Note: the PDK is modified. The flow below ran on ASAP7 with modified .lib files, in which the cells' delays, pin capacitances and power were randomly rescaled. The results are therefore not those of the original ASAP7. The other PDK files (.lef, .gds, wire RC) are unchanged.

`config.mk`:
```
export PLATFORM = asap7
export DESIGN_NAME = i2q2_computer
export DESIGN_NICKNAME = d
export VERILOG_FILES = /design/src/rtl/i2q2_computer_pkg.sv /design/src/rtl/i2q2_computer_square_pipe.sv /design/src/rtl/i2q2_computer.sv
export SDC_FILE = /design/constraint.sdc
export NUM_CORES = 2
export LEC_CHECK = 0
export ABC_AREA = 1
export BC_NLDM_LIB_FILES = /design/modified/asap7sc7p5t_AO_RVT_FF_nldm_211120.lib /design/modified/asap7sc7p5t_INVBUF_RVT_FF_nldm_220122.lib /design/modified/asap7sc7p5t_OA_RVT_FF_nldm_211120.lib /design/modified/asap7sc7p5t_SIMPLE_RVT_FF_nldm_211120.lib /design/modified/asap7sc7p5t_SEQ_RVT_FF_nldm_220123.lib
export BUFFER_PORTS_ARGS = -buffer_cell BUFx2_ASAP7_75t_R
export CAP_MARGIN = 0
export CORE_UTILIZATION = 44
export CORNER = BC
export CTS_CLUSTER_SIZE = 20
export DETAILED_ROUTE_END_ITERATION = 6
export PLACE_DENSITY = 0.7
export REMOVE_ABC_BUFFERS = 1
export SYNTH_ARGS = -nofsm -noshare
export SYNTH_HDL_FRONTEND = slang
export SYNTH_SLANG_ARGS = --single-unit
export TNS_END_PERCENT = 100
```
`constraint.sdc`:
```
# times in ps, capacitances in fF
create_clock -name clk -period 630 [get_ports clk]
set_input_delay 94.5 -clock clk [delete_from_list [all_inputs] [get_ports clk]]
set_output_delay 94.5 -clock clk [all_outputs]
set_load 0.5 [all_outputs]
```
`src/rtl/i2q2_computer_pkg.sv`:
```
// Shared definitions for the I^2+Q^2 power computer.
//   - Default accumulator/result widths. They must agree with the acquisition
//     controller's I2Q2_RANGE.
//   - FSM state encoding, exposed on the top-level dbg_state port.
//   - Tap select encoding (0/1/2 = early/prompt/late). It matches the
//     controller's i2q2_sel.
//   - Helpers that decode the 3-bit operand tag carried through the multiplier.
package i2q2_computer_pkg;

  localparam int ACC_WIDTH_DEF   = 20;
  localparam int I2Q2_WIDTH_DEF  = 2 * ACC_WIDTH_DEF;
  localparam int MULT_STAGES_DEF = 2;

  // Six operands per result: i_e, q_e, i_p, q_p, i_l, q_l.
  localparam int         NUM_OPERANDS = 6;
  localparam logic [2:0] LAST_OPERAND = 3'd5;

  typedef enum logic [1:0] {
    ST_IDLE    = 2'd0,
    ST_ISSUE   = 2'd1,
    ST_DRAIN   = 2'd2,
    ST_PUBLISH = 2'd3
  } state_t;

  localparam logic [1:0] TAP_EARLY  = 2'd0;
  localparam logic [1:0] TAP_PROMPT = 2'd1;
  localparam logic [1:0] TAP_LATE   = 2'd2;

  // Operand tag = issue index.
  //   tag[2:1] selects the tap.
  //   tag[0] distinguishes I (0, loads the sum) from Q (1, adds to the sum).
  function automatic logic [1:0] tag_to_tap(input logic [2:0] tag);
    return tag[2:1];
  endfunction

  function automatic logic tag_is_q(input logic [2:0] tag);
    return tag[0];
  endfunction

endpackage

```
`src/rtl/i2q2_computer_square_pipe.sv`:
```
// Shared squaring pipeline.
// It squares a signed accumulator dump and delivers the unsigned result
// MULT_STAGES cycles later. A valid bit and a 3-bit operand tag travel with
// the data.
// Ports:
//   clk, global_reset_n : clock, synchronous active-low reset
//   clear               : drops every in-flight valid bit (flush)
//   in_valid/in_tag/in_operand    : operand issue
//   out_valid/out_tag/out_square  : retired product
//
// Valid/ready contract: there is no backpressure.
//   - An operand presented with in_valid=1 is always accepted.
//   - It emerges with out_valid=1 exactly MULT_STAGES cycles later, unless
//     clear is asserted while it is in flight.
module i2q2_computer_square_pipe #(
  parameter int ACC_WIDTH   = 20,
  parameter int I2Q2_WIDTH  = 2 * ACC_WIDTH,
  parameter int MULT_STAGES = 2
) (
  input  logic                        clk,
  input  logic                        global_reset_n,
  input  logic                        clear,
  input  logic                        in_valid,
  input  logic [2:0]                  in_tag,
  input  logic signed [ACC_WIDTH-1:0] in_operand,
  output logic                        out_valid,
  output logic [2:0]                  out_tag,
  output logic [I2Q2_WIDTH-1:0]       out_square
);

  logic signed [I2Q2_WIDTH-1:0] op_ext;
  logic signed [I2Q2_WIDTH-1:0] square;

  // Sign-extend first so the product is formed from the signed operand.
  // The magnitude is at most 2^(2*ACC_WIDTH-2), so nothing is lost.
  assign op_ext = {{(I2Q2_WIDTH-ACC_WIDTH){in_operand[ACC_WIDTH-1]}}, in_operand};
  assign square = op_ext * op_ext;

  logic [MULT_STAGES-1:0] v_q;
  logic [2:0]             tag_q [MULT_STAGES];
  logic [I2Q2_WIDTH-1:0]  sq_q  [MULT_STAGES];

  always_ff @(posedge clk) begin
    if (!global_reset_n) begin
      v_q <= '0;
      for (int s = 0; s < MULT_STAGES; s++) begin
        tag_q[s] <= '0;
        sq_q[s]  <= '0;
      end
    end else begin
      v_q[0]   <= in_valid && !clear;
      tag_q[0] <= in_tag;
      sq_q[0]  <= $unsigned(square);
      for (int s = 1; s < MULT_STAGES; s++) begin
        v_q[s]   <= v_q[s-1] && !clear;
        tag_q[s] <= tag_q[s-1];
        sq_q[s]  <= sq_q[s-1];
      end
    end
  end

  assign out_valid  = v_q[MULT_STAGES-1];
  assign out_tag    = tag_q[MULT_STAGES-1];
  assign out_square = sq_q[MULT_STAGES-1];

endmodule

```
`src/rtl/i2q2_computer.sv`:
```
// I^2+Q^2 power computer for one channel.
// It captures the early/prompt/late I/Q dumps on accumulation_complete, then
// squares and sums them through one shared pipelined multiplier. All three
// powers are published together with a one-cycle i2q2_valid pulse and held
// until the next result.
// Ports:
//   clk, global_reset_n   : clock, synchronous active-low reset
//   accumulation_complete : strobe; the six dumps are valid this cycle
//   flush                 : abort in-flight and pending work
//   i_/q_{early,prompt,late}      : signed accumulator dumps
//   i2q2_{early,prompt,late}      : published powers, held between updates
//   i2q2_valid            : one-cycle strobe; new powers visible this cycle
//   busy                  : computation in progress or pending
//   overrun               : one-cycle strobe; pending capture was overwritten
//   dbg_state             : current FSM state
module i2q2_computer
  import i2q2_computer_pkg::*;
#(
  parameter int ACC_WIDTH   = ACC_WIDTH_DEF,
  parameter int I2Q2_WIDTH  = 2 * ACC_WIDTH,
  parameter int MULT_STAGES = MULT_STAGES_DEF
) (
  input  logic                        clk,
  input  logic                        global_reset_n,
  input  logic                        accumulation_complete,
  input  logic                        flush,
  input  logic signed [ACC_WIDTH-1:0] i_early,
  input  logic signed [ACC_WIDTH-1:0] q_early,
  input  logic signed [ACC_WIDTH-1:0] i_prompt,
  input  logic signed [ACC_WIDTH-1:0] q_prompt,
  input  logic signed [ACC_WIDTH-1:0] i_late,
  input  logic signed [ACC_WIDTH-1:0] q_late,
  output logic [I2Q2_WIDTH-1:0]       i2q2_early,
  output logic [I2Q2_WIDTH-1:0]       i2q2_prompt,
  output logic [I2Q2_WIDTH-1:0]       i2q2_late,
  output logic                        i2q2_valid,
  output logic                        busy,
  output logic                        overrun,
  output state_t                      dbg_state
);

  localparam int             DCW        = (MULT_STAGES > 1) ? $clog2(MULT_STAGES) : 1;
  localparam logic [DCW-1:0] DRAIN_LAST = DCW'(MULT_STAGES - 1);

  logic signed [ACC_WIDTH-1:0] cap_d  [NUM_OPERANDS];
  logic signed [ACC_WIDTH-1:0] pend_q [NUM_OPERANDS];
  logic signed [ACC_WIDTH-1:0] work_q [NUM_OPERANDS];

  state_t                state_q, state_d;
  logic                  pending_q, overrun_q;
  logic [2:0]            idx_q;
  logic [DCW-1:0]        drain_q;
  logic                  capture, transfer, publish_load;
  logic                  issue_valid;
  logic signed [ACC_WIDTH-1:0] issue_operand;
  logic                  pipe_valid;
  logic [2:0]            pipe_tag;
  logic [I2Q2_WIDTH-1:0] pipe_square;
  logic [I2Q2_WIDTH-1:0] sum_q [3];
  logic [I2Q2_WIDTH-1:0] sum_d [3];
  logic [I2Q2_WIDTH-1:0] early_q, prompt_q, late_q;

  assign cap_d[0] = i_early;
  assign cap_d[1] = q_early;
  assign cap_d[2] = i_prompt;
  assign cap_d[3] = q_prompt;
  assign cap_d[4] = i_late;
  assign cap_d[5] = q_late;

  // flush wins over a same-cycle strobe, which is dropped.
  assign capture  = accumulation_complete && !flush;
  assign transfer = (state_q == ST_IDLE) && pending_q && !flush;

  always_comb begin
    state_d      = state_q;
    issue_valid  = 1'b0;
    publish_load = 1'b0;
    case (state_q)
      ST_IDLE: begin
        if (pending_q) state_d = ST_ISSUE;
      end
      ST_ISSUE: begin
        issue_valid = 1'b1;
        if (idx_q == LAST_OPERAND) state_d = ST_DRAIN;
      end
      ST_DRAIN: begin
        // The last product retires in the final DRAIN cycle.
        // The outputs load from the next-sum value, so the new powers are
        // already visible in the PUBLISH cycle alongside i2q2_valid.
        if (drain_q == DRAIN_LAST) begin
          state_d      = ST_PUBLISH;
          publish_load = 1'b1;
        end
      end
      ST_PUBLISH: state_d = ST_IDLE;
      default:    state_d = ST_IDLE;
    endcase
    if (flush) begin
      state_d      = ST_IDLE;
      issue_valid  = 1'b0;
      publish_load = 1'b0;
    end
  end

  always_comb begin
    issue_operand = '0;
    case (idx_q)
      3'd0:    issue_operand = work_q[0];
      3'd1:    issue_operand = work_q[1];
      3'd2:    issue_operand = work_q[2];
      3'd3:    issue_operand = work_q[3];
      3'd4:    issue_operand = work_q[4];
      3'd5:    issue_operand = work_q[5];
      default: issue_operand = '0;
    endcase
  end

  i2q2_computer_square_pipe #(
    .ACC_WIDTH   (ACC_WIDTH),
    .I2Q2_WIDTH  (I2Q2_WIDTH),
    .MULT_STAGES (MULT_STAGES)
  ) u_square_pipe (
    .clk            (clk),
    .global_reset_n (global_reset_n),
    .clear          (flush),
    .in_valid       (issue_valid),
    .in_tag         (idx_q),
    .in_operand     (issue_operand),
    .out_valid      (pipe_valid),
    .out_tag        (pipe_tag),
    .out_square     (pipe_square)
  );

  // The I^2 product (even tag) loads the tap sum.
  // The Q^2 product (odd tag) adds to it.
  always_comb begin
    for (int t = 0; t < 3; t++) sum_d[t] = sum_q[t];
    if (pipe_valid) begin
      case (tag_to_tap(pipe_tag))
        TAP_EARLY:  sum_d[0] = tag_is_q(pipe_tag) ? sum_q[0] + pipe_square : pipe_square;
        TAP_PROMPT: sum_d[1] = tag_is_q(pipe_tag) ? sum_q[1] + pipe_square : pipe_square;
        TAP_LATE:   sum_d[2] = tag_is_q(pipe_tag) ? sum_q[2] + pipe_square : pipe_square;
        default:    ;
      endcase
    end
  end

  always_ff @(posedge clk) begin
    if (!global_reset_n) begin
      state_q   <= ST_IDLE;
      pending_q <= 1'b0;
      overrun_q <= 1'b0;
      idx_q     <= 3'd0;
      drain_q   <= '0;
      for (int i = 0; i < NUM_OPERANDS; i++) begin
        pend_q[i] <= '0;
        work_q[i] <= '0;
      end
      for (int t = 0; t < 3; t++) sum_q[t] <= '0;
      early_q   <= '0;
      prompt_q  <= '0;
      late_q    <= '0;
    end else begin
      state_q <= state_d;
      // Overwriting a pending capture is an overrun.
      // The exception is when the old data moves to the working buffer in
      // this same cycle: nothing is lost then.
      overrun_q <= capture && pending_q && !transfer;
      if (flush)         pending_q <= 1'b0;
      else if (capture)  pending_q <= 1'b1;
      else if (transfer) pending_q <= 1'b0;
      if (capture) begin
        for (int i = 0; i < NUM_OPERANDS; i++) pend_q[i] <= cap_d[i];
      end
      if (transfer) begin
        for (int i = 0; i < NUM_OPERANDS; i++) work_q[i] <= pend_q[i];
      end
      idx_q   <= (state_q == ST_ISSUE && state_d == ST_ISSUE) ? idx_q + 3'd1 : 3'd0;
      drain_q <= (state_q == ST_DRAIN && state_d == ST_DRAIN) ? drain_q + DCW'(1) : '0;
      for (int t = 0; t < 3; t++) sum_q[t] <= sum_d[t];
      if (publish_load) begin
        early_q  <= sum_d[0];
        prompt_q <= sum_d[1];
        late_q   <= sum_d[2];
      end
    end
  end

  assign i2q2_early  = early_q;
  assign i2q2_prompt = prompt_q;
  assign i2q2_late   = late_q;
  assign i2q2_valid  = (state_q == ST_PUBLISH);
  assign busy        = (state_q != ST_IDLE) || pending_q;
  assign overrun     = overrun_q;
  assign dbg_state   = state_q;

endmodule
```
`asap7_excerpts/config.mk`:
```
# Excerpt of asap7/config.mk
# The design's config.mk overrides what is set with ?=.
export DONT_USE_CELLS          = *x1p*_ASAP7* *xp*_ASAP7*
export DONT_USE_CELLS          += SDF* ICG*
export PLACE_DENSITY ?= 0.60
export MIN_ROUTING_LAYER       ?= M2
export MIN_CLK_ROUTING_LAYER   ?= M4
export MAX_ROUTING_LAYER       ?= M7
```
`asap7_excerpts/tech.lef`:
```
# Excerpt of asap7/lef/asap7_tech_1x_201209.lef
LAYER M2
  TYPE ROUTING ;
  DIRECTION HORIZONTAL ;
  WIDTH 0.018 ;
  PITCH 0.045 0.036 ;
END M2
LAYER M3
  TYPE ROUTING ;
  DIRECTION VERTICAL ;
  PITCH 0.036 ;
  WIDTH 0.018 ;
END M3
LAYER M4
  TYPE ROUTING ;
  DIRECTION HORIZONTAL ;
  PITCH 0.048 ;
  WIDTH 0.024 ;
END M4
LAYER M5
  TYPE ROUTING ;
  DIRECTION VERTICAL ;
  PITCH 0.048 ;
  WIDTH 0.024 ;
END M5
LAYER M6
  TYPE ROUTING ;
  DIRECTION HORIZONTAL ;
  PITCH 0.064 ;
  WIDTH 0.032 ;
END M6
LAYER M7
  TYPE ROUTING ;
  DIRECTION VERTICAL ;
  PITCH 0.064 ;
  WIDTH 0.032 ;
  TYPE ROUTING ;
  DIRECTION VERTICAL ;
END M7
# Excerpt of asap7/lef/asap7sc7p5t_28_R_1x_220121a.lef
SITE asap7sc7p5t
  CLASS CORE ;
  SIZE 0.054 BY 0.270 ;
END asap7sc7p5t
```
`asap7_excerpts/setRC.tcl`:
```
# Excerpt of asap7/setRC.tcl
# Resistance in kohm and capacitance in fF, per um of wire. Final timing uses extracted values instead.
set_layer_rc -layer M2 -resistance 4.62311E-02 -capacitance 1.84542E-01
set_layer_rc -layer M3 -resistance 3.63251E-02 -capacitance 1.53955E-01
set_layer_rc -layer M4 -resistance 2.03083E-02 -capacitance 1.89434E-01
set_layer_rc -layer M5 -resistance 1.93005E-02 -capacitance 1.71593E-01
set_layer_rc -layer M6 -resistance 1.18619E-02 -capacitance 1.76146E-01
set_layer_rc -layer M7 -resistance 1.25311E-02 -capacitance 1.47030E-01
set_wire_rc -signal -resistance 3.23151E-02 -capacitance 1.73323E-01
set_wire_rc -clock -resistance 5.13971E-02 -capacitance 1.44549E-01
```
`asap7_excerpts/modified/cells.lib`:
```
/* modified .lib (not the original values) */
/* An excerpt, not the whole library; the values are the modified ones that the flow read. Cells:
   for some kinds of gate, the type with the most total area after synthesis. Some cells of the
   worst setup path after synthesis are included. Some of that path's arcs have their delay table,
   with only the index points near the path's slews and loads. Of an arc's conditions, only those
   that set its delay on the path are kept. The other tables are samples, cut to their first index
   points. Units and nominal conditions, the same in each file, are given once. Everything else is
   left out. */
/* /design/modified/asap7sc7p5t_AO_RVT_FF_nldm_211120.lib (modified) */
library (asap7sc7p5t_AO_RVT_FF_nldm_211120) {
  delay_model : table_lookup;
  capacitive_load_unit (1,ff);
  leakage_power_unit : "1pW";
  time_unit : "1ps";
  voltage_unit : "1V";
  nom_voltage : 0.77;
  lu_table_template (delay_template_7x7_x1) {
    variable_1 : input_net_transition;
    variable_2 : total_output_net_capacitance;
  }
  cell (AO21x1_ASAP7_75t_R) {
    area : 0.08748;
    leakage_power () {
      value : 77.0942;
    }
    pin (Y) {
      direction : output;
      function : "(A1 * A2) + (B)";
    }
    pin (A1) {
      direction : input;
      capacitance : 0.570407;
    }
    pin (A2) {
      direction : input;
      capacitance : 0.583439;
    }
    pin (B) {
      direction : input;
      capacitance : 0.583706;
    }
  }
  cell (AOI21x1_ASAP7_75t_R) {
    area : 0.11664;
    pin (Y) {
      direction : output;
      function : "(!A1 * !B) + (!A2 * !B)";
      timing () {
        related_pin : "A2";
        timing_sense : negative_unate;
        timing_type : combinational;
        cell_fall (delay_template_7x7_x1) {
          index_1 ("5, 10, 20");
          index_2 ("1.44, 2.88");
          values ( \
            "5.27647, 7.31724", \
            "5.95878, 8.01696", \
            "7.03283, 9.31553" \
          );
        }
      }
    }
    pin (A1) {
      direction : input;
      capacitance : 1.14061;
    }
    pin (A2) {
      direction : input;
      capacitance : 1.00259;
    }
    pin (B) {
      direction : input;
      capacitance : 1.14229;
    }
  }
}
/* /design/modified/asap7sc7p5t_INVBUF_RVT_FF_nldm_220122.lib (modified) */
library (asap7sc7p5t_INVBUF_RVT_FF_nldm_211120) {
  lu_table_template (delay_template_7x7_x1) {
    variable_1 : input_net_transition;
    variable_2 : total_output_net_capacitance;
  }
  cell (BUFx2_ASAP7_75t_R) {
    area : 0.0729;
    leakage_power () {
      value : 106.984;
    }
    pin (Y) {
      direction : output;
      function : "A";
      timing () {
        related_pin : "A";
        timing_sense : positive_unate;
        timing_type : combinational;
        cell_rise (delay_template_7x7_x1) {
          index_1 ("20, 40");
          index_2 ("11.52, 23.04");
          values ( \
            "21.8756, 32.5587", \
            "24.5855, 35.2733" \
          );
        }
      }
    }
    pin (A) {
      direction : input;
      capacitance : 0.628976;
    }
  }
  cell (INVx1_ASAP7_75t_R) {
    area : 0.04374;
    leakage_power () {
      value : 30.0069;
    }
    pin (Y) {
      direction : output;
      function : "!A";
    }
    pin (A) {
      direction : input;
      capacitance : 0.820459;
    }
  }
  cell (INVx4_ASAP7_75t_R) {
    area : 0.08748;
    pin (Y) {
      direction : output;
      function : "!A";
      timing () {
        related_pin : "A";
        timing_sense : negative_unate;
        timing_type : combinational;
        cell_rise (delay_template_7x7_x1) {
          index_1 ("10, 20");
          index_2 ("5.76, 11.52");
          values ( \
            "9.26837, 13.4633", \
            "12.1543, 17.0937" \
          );
        }
      }
    }
    pin (A) {
      direction : input;
      capacitance : 3.11196;
    }
  }
}
/* /design/modified/asap7sc7p5t_OA_RVT_FF_nldm_211120.lib (modified) */
library (asap7sc7p5t_OA_RVT_FF_nldm_211120) {
  lu_table_template (delay_template_7x7_x1) {
    variable_1 : input_net_transition;
    variable_2 : total_output_net_capacitance;
  }
  cell (OA211x2_ASAP7_75t_R) {
    area : 0.11664;
    pin (Y) {
      direction : output;
      function : "(A1 * B * C) + (A2 * B * C)";
      timing () {
        related_pin : "C";
        timing_sense : positive_unate;
        timing_type : combinational;
        when : "(A1 * !A2 * B)";
        cell_rise (delay_template_7x7_x1) {
          index_1 ("5, 10");
          index_2 ("1.44, 2.88, 5.76");
          values ( \
            "16.9541, 19.3745, 23.3882", \
            "17.6108, 20.0307, 24.0443" \
          );
        }
      }
    }
    pin (A1) {
      direction : input;
      capacitance : 0.465403;
    }
    pin (A2) {
      direction : input;
      capacitance : 0.49056;
    }
    pin (B) {
      direction : input;
      capacitance : 0.375835;
    }
    pin (C) {
      direction : input;
      capacitance : 0.384644;
    }
  }
  cell (OA21x2_ASAP7_75t_R) {
    area : 0.10206;
    leakage_power () {
      value : 86.4269;
    }
    pin (Y) {
      direction : output;
      function : "(A1 * B) + (A2 * B)";
    }
    pin (A1) {
      direction : input;
      capacitance : 0.531787;
    }
    pin (A2) {
      direction : input;
      capacitance : 0.557701;
    }
    pin (B) {
      direction : input;
      capacitance : 0.547236;
    }
  }
}
/* /design/modified/asap7sc7p5t_SIMPLE_RVT_FF_nldm_211120.lib (modified) */
library (asap7sc7p5t_SIMPLE_RVT_FF_nldm_250407) {
  lu_table_template (delay_template_7x7) {
    variable_1 : input_net_transition;
    variable_2 : total_output_net_capacitance;
  }
  power_lut_template (power_template_7x7) {
    variable_1 : input_transition_time;
    variable_2 : total_output_net_capacitance;
  }
  cell (AND2x2_ASAP7_75t_R) {
    area : 0.08748;
    cell_leakage_power : 121.548;
    leakage_power () {
      value : 121.548;
    }
    pin (Y) {
      direction : output;
      function : "(A * B)";
      timing () {
        related_pin : "A";
        timing_sense : positive_unate;
        timing_type : combinational;
        cell_rise (delay_template_7x7) {
          index_1 ("5, 10, 20");
          index_2 ("1.44, 2.88");
          values ( \
            "13.6336, 15.9681", \
            "14.5436, 16.8759", \
            "16.1677, 18.5123" \
          );
        }
      }
    }
    pin (A) {
      direction : input;
      capacitance : 0.565527;
    }
    pin (B) {
      direction : input;
      capacitance : 0.577011;
    }
  }
  cell (FAx1_ASAP7_75t_R) {
    area : 0.20412;
    cell_leakage_power : 117.798;
    leakage_power () {
      value : 117.798;
    }
    pin (CON) {
      direction : output;
      function : "(!A * !B) + (!A * !CI) + (!B * !CI)";
      timing () {
        related_pin : "A";
        timing_sense : negative_unate;
        timing_type : combinational;
        cell_rise (delay_template_7x7) {
          index_1 ("5, 10, 20");
          index_2 ("0.72, 1.44");
          values ( \
            "13.4843, 17.113", \
            "14.7844, 18.4253", \
            "17.1627, 20.8034" \
          );
        }
      }
      internal_power () {
        related_pin : "CI";
        rise_power (power_template_7x7) {
          index_1 ("5, 10, 20");
          index_2 ("0.72, 1.44, 2.88");
          values ( \
            "0.49614, 0.499558, 0.502074", \
            "0.488839, 0.494197, 0.498825", \
            "0.477351, 0.485166, 0.492747" \
          );
        }
      }
    }
    pin (SN) {
      direction : output;
      function : "(A * B * !CI) + (A * !B * CI) + (!A * B * CI) + (!A * !B * !CI)";
    }
    pin (A) {
      direction : input;
      capacitance : 2.12501;
    }
    pin (B) {
      direction : input;
      capacitance : 2.33166;
    }
    pin (CI) {
      direction : input;
      capacitance : 1.71734;
    }
  }
  cell (NAND2x1_ASAP7_75t_R) {
    area : 0.08748;
    cell_leakage_power : 117.567;
    leakage_power () {
      value : 117.567;
    }
    pin (Y) {
      direction : output;
      function : "(!A) + (!B)";
      timing () {
        related_pin : "B";
        timing_sense : negative_unate;
        timing_type : combinational;
        cell_rise (delay_template_7x7) {
          index_1 ("5, 10, 20");
          index_2 ("0.72, 1.44, 2.88");
          values ( \
            "4.42302, 5.90158, 8.71681", \
            "5.54075, 7.04064, 9.86204", \
            "7.1328, 9.1164, 12.258" \
          );
        }
      }
    }
    pin (A) {
      direction : input;
      capacitance : 1.32715;
    }
    pin (B) {
      direction : input;
      capacitance : 1.32908;
    }
  }
  cell (NOR2x1_ASAP7_75t_R) {
    area : 0.08748;
    cell_leakage_power : 43.5793;
    leakage_power () {
      value : 43.5793;
    }
    pin (Y) {
      direction : output;
      function : "(!A * !B)";
      internal_power () {
        related_pin : "B";
        rise_power (power_template_7x7) {
          index_1 ("5, 10");
          index_2 ("0.72, 1.44, 2.88");
          values ( \
            "0.512844, 0.524696, 0.534228", \
            "0.499667, 0.509495, 0.522448" \
          );
        }
      }
    }
    pin (A) {
      direction : input;
      capacitance : 1.15481;
    }
    pin (B) {
      direction : input;
      capacitance : 1.17044;
    }
  }
  cell (NOR2x2_ASAP7_75t_R) {
    area : 0.1458;
    pin (Y) {
      direction : output;
      function : "(!A * !B)";
      timing () {
        related_pin : "A";
        timing_sense : negative_unate;
        timing_type : combinational;
        cell_fall (delay_template_7x7) {
          index_1 ("5, 10");
          index_2 ("5.76, 11.52");
          values ( \
            "8.29233, 12.9071", \
            "9.34803, 13.9768" \
          );
        }
      }
    }
    pin (A) {
      direction : input;
      capacitance : 2.23481;
    }
    pin (B) {
      direction : input;
      capacitance : 2.36017;
    }
  }
  cell (OR2x2_ASAP7_75t_R) {
    area : 0.08748;
    cell_leakage_power : 97.1871;
    leakage_power () {
      value : 97.1871;
    }
    pin (Y) {
      direction : output;
      function : "(A) + (B)";
      timing () {
        related_pin : "A";
        timing_sense : positive_unate;
        timing_type : combinational;
        cell_rise (delay_template_7x7) {
          index_1 ("5, 10, 20");
          index_2 ("1.44, 2.88, 5.76");
          values ( \
            "14.1409, 16.4726, 20.5832", \
            "15.686, 18.0117, 22.1299", \
            "18.598, 20.9237, 25.031" \
          );
        }
      }
    }
    pin (A) {
      direction : input;
      capacitance : 0.522448;
    }
    pin (B) {
      direction : input;
      capacitance : 0.520558;
    }
  }
  cell (XOR2x1_ASAP7_75t_R) {
    area : 0.17496;
    pin (Y) {
      direction : output;
      function : "(A * !B) + (!A * B)";
      timing () {
        related_pin : "B";
        timing_sense : positive_unate;
        timing_type : combinational;
        when : "!A";
        cell_fall (delay_template_7x7) {
          index_1 ("5, 10");
          index_2 ("1.44, 2.88, 5.76");
          values ( \
            "14.625, 16.6372, 20.0263", \
            "15.8335, 17.8474, 21.2527" \
          );
        }
      }
    }
    pin (A) {
      direction : input;
      capacitance : 1.75146;
    }
    pin (B) {
      direction : input;
      capacitance : 1.74783;
    }
  }
  cell (XOR2x2_ASAP7_75t_R) {
    area : 0.16038;
    cell_leakage_power : 231.848;
    leakage_power () {
      value : 231.848;
    }
    pin (Y) {
      direction : output;
      function : "(A * !B) + (!A * B)";
    }
    pin (A) {
      direction : input;
      capacitance : 1.0257;
    }
    pin (B) {
      direction : input;
      capacitance : 1.11419;
    }
  }
}
/* /design/modified/asap7sc7p5t_SEQ_RVT_FF_nldm_220123.lib (modified) */
library (asap7sc7p5t_SEQ_RVT_FF_nldm_220123) {
  lu_table_template (delay_template_7x7) {
    variable_1 : input_net_transition;
    variable_2 : total_output_net_capacitance;
  }
  power_lut_template (passive_power_template_7x1) {
    variable_1 : input_transition_time;
  }
  cell (DFFHQNx1_ASAP7_75t_R) {
    area : 0.2916;
    leakage_power () {
      value : 146.177;
    }
    pin (QN) {
      direction : output;
      function : "IQN";
      timing () {
        related_pin : "CLK";
        timing_sense : non_unate;
        timing_type : rising_edge;
        cell_rise (delay_template_7x7) {
          index_1 ("5, 10");
          index_2 ("1.44, 2.88");
          values ( \
            "34.4902, 39.5556", \
            "35.9159, 40.9871" \
          );
        }
      }
    }
    pin (CLK) {
      direction : input;
      capacitance : 0.605532;
      internal_power () {
        when : "(!D * !QN)";
        fall_power (passive_power_template_7x1) {
          index_1 ("5, 10");
          values ( \
            "0.693441, 0.687844" \
          );
        }
      }
    }
    pin (D) {
      direction : input;
      capacitance : 0.720766;
    }
    ff (IQN,IQNN) {
      clocked_on : "CLK";
      next_state : "!D";
    }
  }
}
```
# results with the modified .lib
Cells and area after synthesis, for the excerpt's cell types
Instances and area: DFFHQNx1 (count 574, area of all instances 167.378 um^2); NOR2x1 (count 737, area of all instances 64.473 um^2); FAx1 (count 272, area of all instances 55.521 um^2); INVx1 (count 1239, area of all instances 54.194 um^2); AO21x1 (count 522, area of all instances 45.665 um^2); XOR2x2 (count 243, area of all instances 38.972 um^2); AOI21x1 (count 269, area of all instances 31.376 um^2); BUFx2 (count 269, area of all instances 19.610 um^2); NAND2x1 (count 195, area of all instances 17.059 um^2); AND2x2 (count 193, area of all instances 16.884 um^2); OA21x2 (count 125, area of all instances 12.758 um^2); NOR2x2 (count 19, area of all instances 2.770 um^2); OA211x2 (count 9, area of all instances 1.050 um^2); OR2x2 (count 9, area of all instances 0.787 um^2); XOR2x1 (count 3, area of all instances 0.525 um^2); INVx4 (count 4, area of all instances 0.350 um^2); other types (30) (count 767, area of all instances 94.289 um^2); all cells (count 5449, area of all instances 623.660 um^2).

Worst setup path after synthesis, arc by arc
OpenSTA, ideal clock, no wires.

Kind: register to register. Launch clock arrival: 0.0 ps.

Arcs: DFFHQNx1 (arc CLK->QN, transitions rise->rise, input slew 0.0 ps, load capacitance 2.84 fF, arc delay 38.0 ps, arrival at the output 38.0 ps); BUFx12f (arc A->Y, transitions rise->rise, input slew 23.8 ps, load capacitance 14.17 fF, arc delay 13.3 ps, arrival at the output 51.3 ps); NOR2x2 (arc A->Y, transitions rise->fall, input slew 8.6 ps, load capacitance 6.14 fF, arc delay 9.4 ps, arrival at the output 60.7 ps); NAND2x2 (arc B->Y, transitions fall->rise, input slew 13.4 ps, load capacitance 6.28 fF, arc delay 11.3 ps, arrival at the output 72.0 ps); INVx4 (arc A->Y, transitions rise->fall, input slew 17.0 ps, load capacitance 5.40 fF, arc delay 9.6 ps, arrival at the output 81.6 ps); BUFx6f (arc A->Y, transitions fall->fall, input slew 11.7 ps, load capacitance 9.67 fF, arc delay 12.2 ps, arrival at the output 93.8 ps); NAND2x1 (arc B->Y, transitions fall->rise, input slew 8.2 ps, load capacitance 0.38 fF, arc delay 4.4 ps, arrival at the output 98.2 ps); OA211x2 (arc C->Y, transitions rise->rise, input slew 6.4 ps, load capacitance 4.45 fF, arc delay 21.7 ps, arrival at the output 119.9 ps); NAND2x2 (arc B->Y, transitions rise->fall, input slew 16.2 ps, load capacitance 6.39 fF, arc delay 9.6 ps, arrival at the output 129.6 ps); INVx4 (arc A->Y, transitions fall->rise, input slew 13.5 ps, load capacitance 10.94 fF, arc delay 14.3 ps, arrival at the output 143.9 ps); BUFx2 (arc A->Y, transitions rise->rise, input slew 20.7 ps, load capacitance 11.94 fF, arc delay 22.4 ps, arrival at the output 166.3 ps); NAND2x1 (arc B->Y, transitions rise->fall, input slew 26.7 ps, load capacitance 1.44 fF, arc delay 7.6 ps, arrival at the output 173.9 ps); (+18 left out); AO21x1 (arc B->Y, transitions rise->rise, input slew 10.3 ps, load capacitance 1.74 fF, arc delay 10.4 ps, arrival at the output 574.2 ps); NOR2x1 (arc B->Y, transitions rise->fall, input slew 10.1 ps, load capacitance 1.98 fF, arc delay 7.1 ps, arrival at the output 581.3 ps); INVx1 (arc A->Y, transitions fall->rise, input slew 11.4 ps, load capacitance 1.10 fF, arc delay 8.7 ps, arrival at the output 590.0 ps); AOI22x1 (arc A1->Y, transitions rise->fall, input slew 10.6 ps, load capacitance 2.12 fF, arc delay 7.0 ps, arrival at the output 597.0 ps); AO21x1 (arc A1->Y, transitions fall->fall, input slew 20.1 ps, load capacitance 3.17 fF, arc delay 17.7 ps, arrival at the output 614.8 ps); NAND2x1 (arc B->Y, transitions fall->rise, input slew 13.1 ps, load capacitance 1.57 fF, arc delay 7.9 ps, arrival at the output 622.7 ps); AOI21x1 (arc A2->Y, transitions rise->fall, input slew 11.5 ps, load capacitance 2.69 fF, arc delay 7.9 ps, arrival at the output 630.6 ps); AO21x1 (arc A1->Y, transitions fall->fall, input slew 12.3 ps, load capacitance 3.69 fF, arc delay 17.0 ps, arrival at the output 647.7 ps); AO21x1 (arc A1->Y, transitions fall->fall, input slew 14.8 ps, load capacitance 2.12 fF, arc delay 14.8 ps, arrival at the output 662.4 ps); AO21x1 (arc A1->Y, transitions fall->fall, input slew 9.7 ps, load capacitance 1.68 fF, arc delay 12.9 ps, arrival at the output 675.4 ps); XOR2x1 (arc B->Y, transitions fall->fall, input slew 8.2 ps, load capacitance 2.36 fF, arc delay 16.7 ps, arrival at the output 692.1 ps); NOR2x2 (arc B->Y, transitions fall->rise, input slew 13.6 ps, load capacitance 0.72 fF, arc delay 4.7 ps, arrival at the output 696.8 ps).

Arrival time: 696.8 ps. Data required time: 616.1 ps. Path slack: -80.7 ps.

# results with the modified .lib
==> metrics.txt <==
DP HPWL=11,500 um; CTS tree=done; Int Pwr=1710 uW; Crit Path Max Fanout=7; WL M3=7410 um; WP depth=42; Area Overhead vs Synth=13.2%; Slew Limit Headroom=0.0175; synthesized area per cell=roughly 0.11 sq um; r2r endpoint=u_square_pipe.sq_q[0][35]; Post-synth ARST share=0; Total Power=between 2000 and 2500 uW; dominant synthesized flop cell=DFFHQNx1; via count=between 40,000 and 50,000; Power Density=3310 nW/um^2; Root Buffer=BUFx8; vias in the first global route=42,283; CP Capture Point=u_square_pipe.sq_q[0][35]; # nets final=around 6,500; sum of buffers and inverters on the critical path=19; clock group share of total power=0.375; wl on M2=5160 um; Iteration-0 DRC Markers=1,145; Clock Latency Late Sink=54 ps; post-synthesis simple-gate area fraction=0.185; slowest stage delay, CP=54 ps; clk buf depth=3; pre-CTS setup slack=-50.5 ps; Syn Inst Count=5,449; Least-Margin Pin Slew=314 ps; Final period util=1.06; Finished Layout Cells=6,450; I/O Buffers=248; endpoint class of the critical path=flip-flop; Core Area=1410 sq um; post-synthesis cell area=624 sq um; Rows=139; Worst R2R Start=idx_q[0]; R2R depth=42; sequential cell area fraction in the yosys report=0.268; Via-to-Cell Ratio=~7.2; RSZ-0062 raised after global routing=true; Yosys reg bits=574; final hold slack=23.1 ps; global route overflow=0; clock-pin slew on the worst setup and hold paths=12 ps; run status=finished with violations; final-report max-slew violation count=0; post-synth cell types=46; Period minus WS final=665 ps; Chip Width=39.6 um; overall die area=1570 sq um; Ys Warns=2; Comb power frac=0.051; Post-Place Cells=roughly 6,300; ant diodes=0; worst endpoint required time=~670 ps; WP data arrival=704 ps; Final WS setup=-35.1 ps; All-Layer GR Usage=0.108; sequential power share=0.574; Max-Cap Viols=0; net switching power=623 uW; sw frac=0.267; 1st-pass router iterations=4; WL final=about 14,000 um; gpl congestion=0.623; R2R Setup Slk=-35 ps; I/O pin count=between 200 and 250; routed len/inst=2.22 um; CP Launch Type=flip-flop; largest net degree at the start of global routing=134; post-synthesis adder-cell area fraction=0.0951; Initial Util=0.442; worst hold path class=reg2reg; H-Tree Depth=2; CP max stage cell=FAx1; setup TNS=-460 ps; Post-DRT Antenna Nets=0; Fin. Hold Viols=0; CTS Buf Count=35; CTS sink cnt=574; XOR/XNOR Fraction of Synth Area=0.0693; WS Path Type=reg2reg; first-pass GRT wire length=22,100 um; leakage=0.558 uW; share of layout cells above drive strength 1=0.278; failing checks=setup timing; compound-cell area share of the yosys netlist=0.258; main combinational cell family by area after synthesis=compound AO/OA/AOI/OAI gates; Setup Viol. Count Final=21; Hold-fix buffers, CTS=0; delay-heaviest family, CP=buffers and inverters; M4 routed WL=1420 um; drt drc=0; die height=slightly below 40 um; crit path launch=idx_q[0]; fmax=1500 MHz; Peak VDD IR=3.28 mV; clk_skew=approximately 6.5 ps
## cell usage in the layout, fill, tap and decap left out, drive strengths merged, types with 19 or more instances in the layout
cell type	count
AOI21	269
XNOR2	23
AO21	525
AO32	309
BUF	932
NOR2	756
DFFHQN	574
AND2	195
AND3	78
AO221	29
NAND2	203
XOR2	246
AOI211	19
FA	272
INV	1263
MAJ	29
AOI22	29
OA21	125
OAI21	98
AO22	53
## cell usage after synthesis (4+ instances only)
cell      number  area, sq um
MAJx2         29         3.81
OA21x2       125         12.8
AND2x2       193         16.9
XOR2x2       243         39.0
OR2x2          9        0.787
NAND2x1      195         17.1
OAI21x1       98         11.4
AO32x1       309         36.0
AND3x1        77         6.74
NOR2x1       737         64.5
AO221x1       29         4.23
FAx1         272         55.5
INVx4          4        0.350
BUFx3          7        0.612
AOI221x1       5         1.02
BUFx6f         5        0.729
XNOR2x2       22         3.53
NOR2x2        19         2.77
BUFx2        269         19.6
AOI22x1       29         4.23
AOI211x1      19         3.32
INVx2         13        0.758
DFFHQNx1     574          167
NAND3x1       12         1.92
AO21x1       522         45.7
OR4x1          6        0.612
NOR3x1         5        0.802
AOI21x1      269         31.4
OAI22x1       18         2.62
INVx1       1239         54.2
OA211x2        9         1.05
AO22x1        52         6.82
NAND2x2        8         1.17
## registers in the layout (all words and copies together), names as in the netlist, 2 cells and up
signal	flops
u_square_pipe.sq_q	78
i2q2_early	40
sum_q	120
pend_q	120
dbg_state	2
i2q2_late	40
u_square_pipe.v_q	2
idx_q	3
u_square_pipe.tag_q	6
work_q	120
i2q2_prompt	40
## power groups by stage
stage | logic (uW) | registers, uW | clock network (uW)
2_1_floorplan | 87.2 | 1380 | 0
3_3_place_gp | 116 | 1380 | 0
3_5_place_dp | 116 | 1380 | 0
4_1_cts | 118 | 1340 | 885
5_1_grt | 125 | 1340 | 923
6_report | 119 | 1340 | 877
## per-stage QoR
step,util,instance area [sq um]
after floorplan,-,602
after global placement,0.484,683
after detailed placement,0.484,683
after CTS,0.498,703
after global routing,0.500,706
final,0.500,706
## cells by family after synthesis
kind of cell             count (synthesis)
buffers and inverters                 1543
AO/OA/AOI/OAI                         1488
AND/OR/NAND/NOR                       1274
flip-flops                             574
adder cells (fa/ha/maj)                301
XOR/XNOR                               269
## cell type report
type | count | area [sq um]
clock buffers | 38 | 11.3
clock inverters | 4 | 0.598
fillers | 7107 | 705
inverters | 1260 | 56.2
multi-input cells | 3332 | 382
flip-flops and latches | 574 | 167
well taps | 348 | 10.1
repair buffers | 894 | 78.6
## per-layer routing
layer | part of all wire | GRT usage | up-vias
M1 | - | - | 18012
M2 | 0.36 | 0.253 | 25596
M3 | 0.52 | 0.234 | 2754
M4 | 0.10 | 0.0187 | 223
M5 | 0.020 | 0.0143 | 2
M6 | 0.00014 | 0 | 0
M7 | 0 | 0 | -
## timing repair
item,in CTS,in global routing
resized for setup,68,34
setup endpoints to repair,21,24
pin swaps,146,111
setup buffers,59,23
## how the worst min path moves through the flow
| stage | start | to | slack (ps) | depth (start not counted) |
|---|---|---|---|---|
| finish | u_square_pipe.sq_q[0][2] | u_square_pipe.sq_q[0][42] | 23 | 1 |
| CTS | u_square_pipe.sq_q[0][2] | u_square_pipe.sq_q[0][42] | 23 | 1 |
| global placement | u_square_pipe.sq_q[0][28] | u_square_pipe.sq_q[0][68] | 28 | 1 |
| floorplan | u_square_pipe.sq_q[0][0] | u_square_pipe.sq_q[0][40] | 28 | 1 |
| global route | u_square_pipe.sq_q[0][2] | u_square_pipe.sq_q[0][42] | 25 | 1 |
| detailed placement | u_square_pipe.sq_q[0][8] | u_square_pipe.sq_q[0][48] | 29 | 1 |
Note: power is estimated with default switching activity, not from simulation.
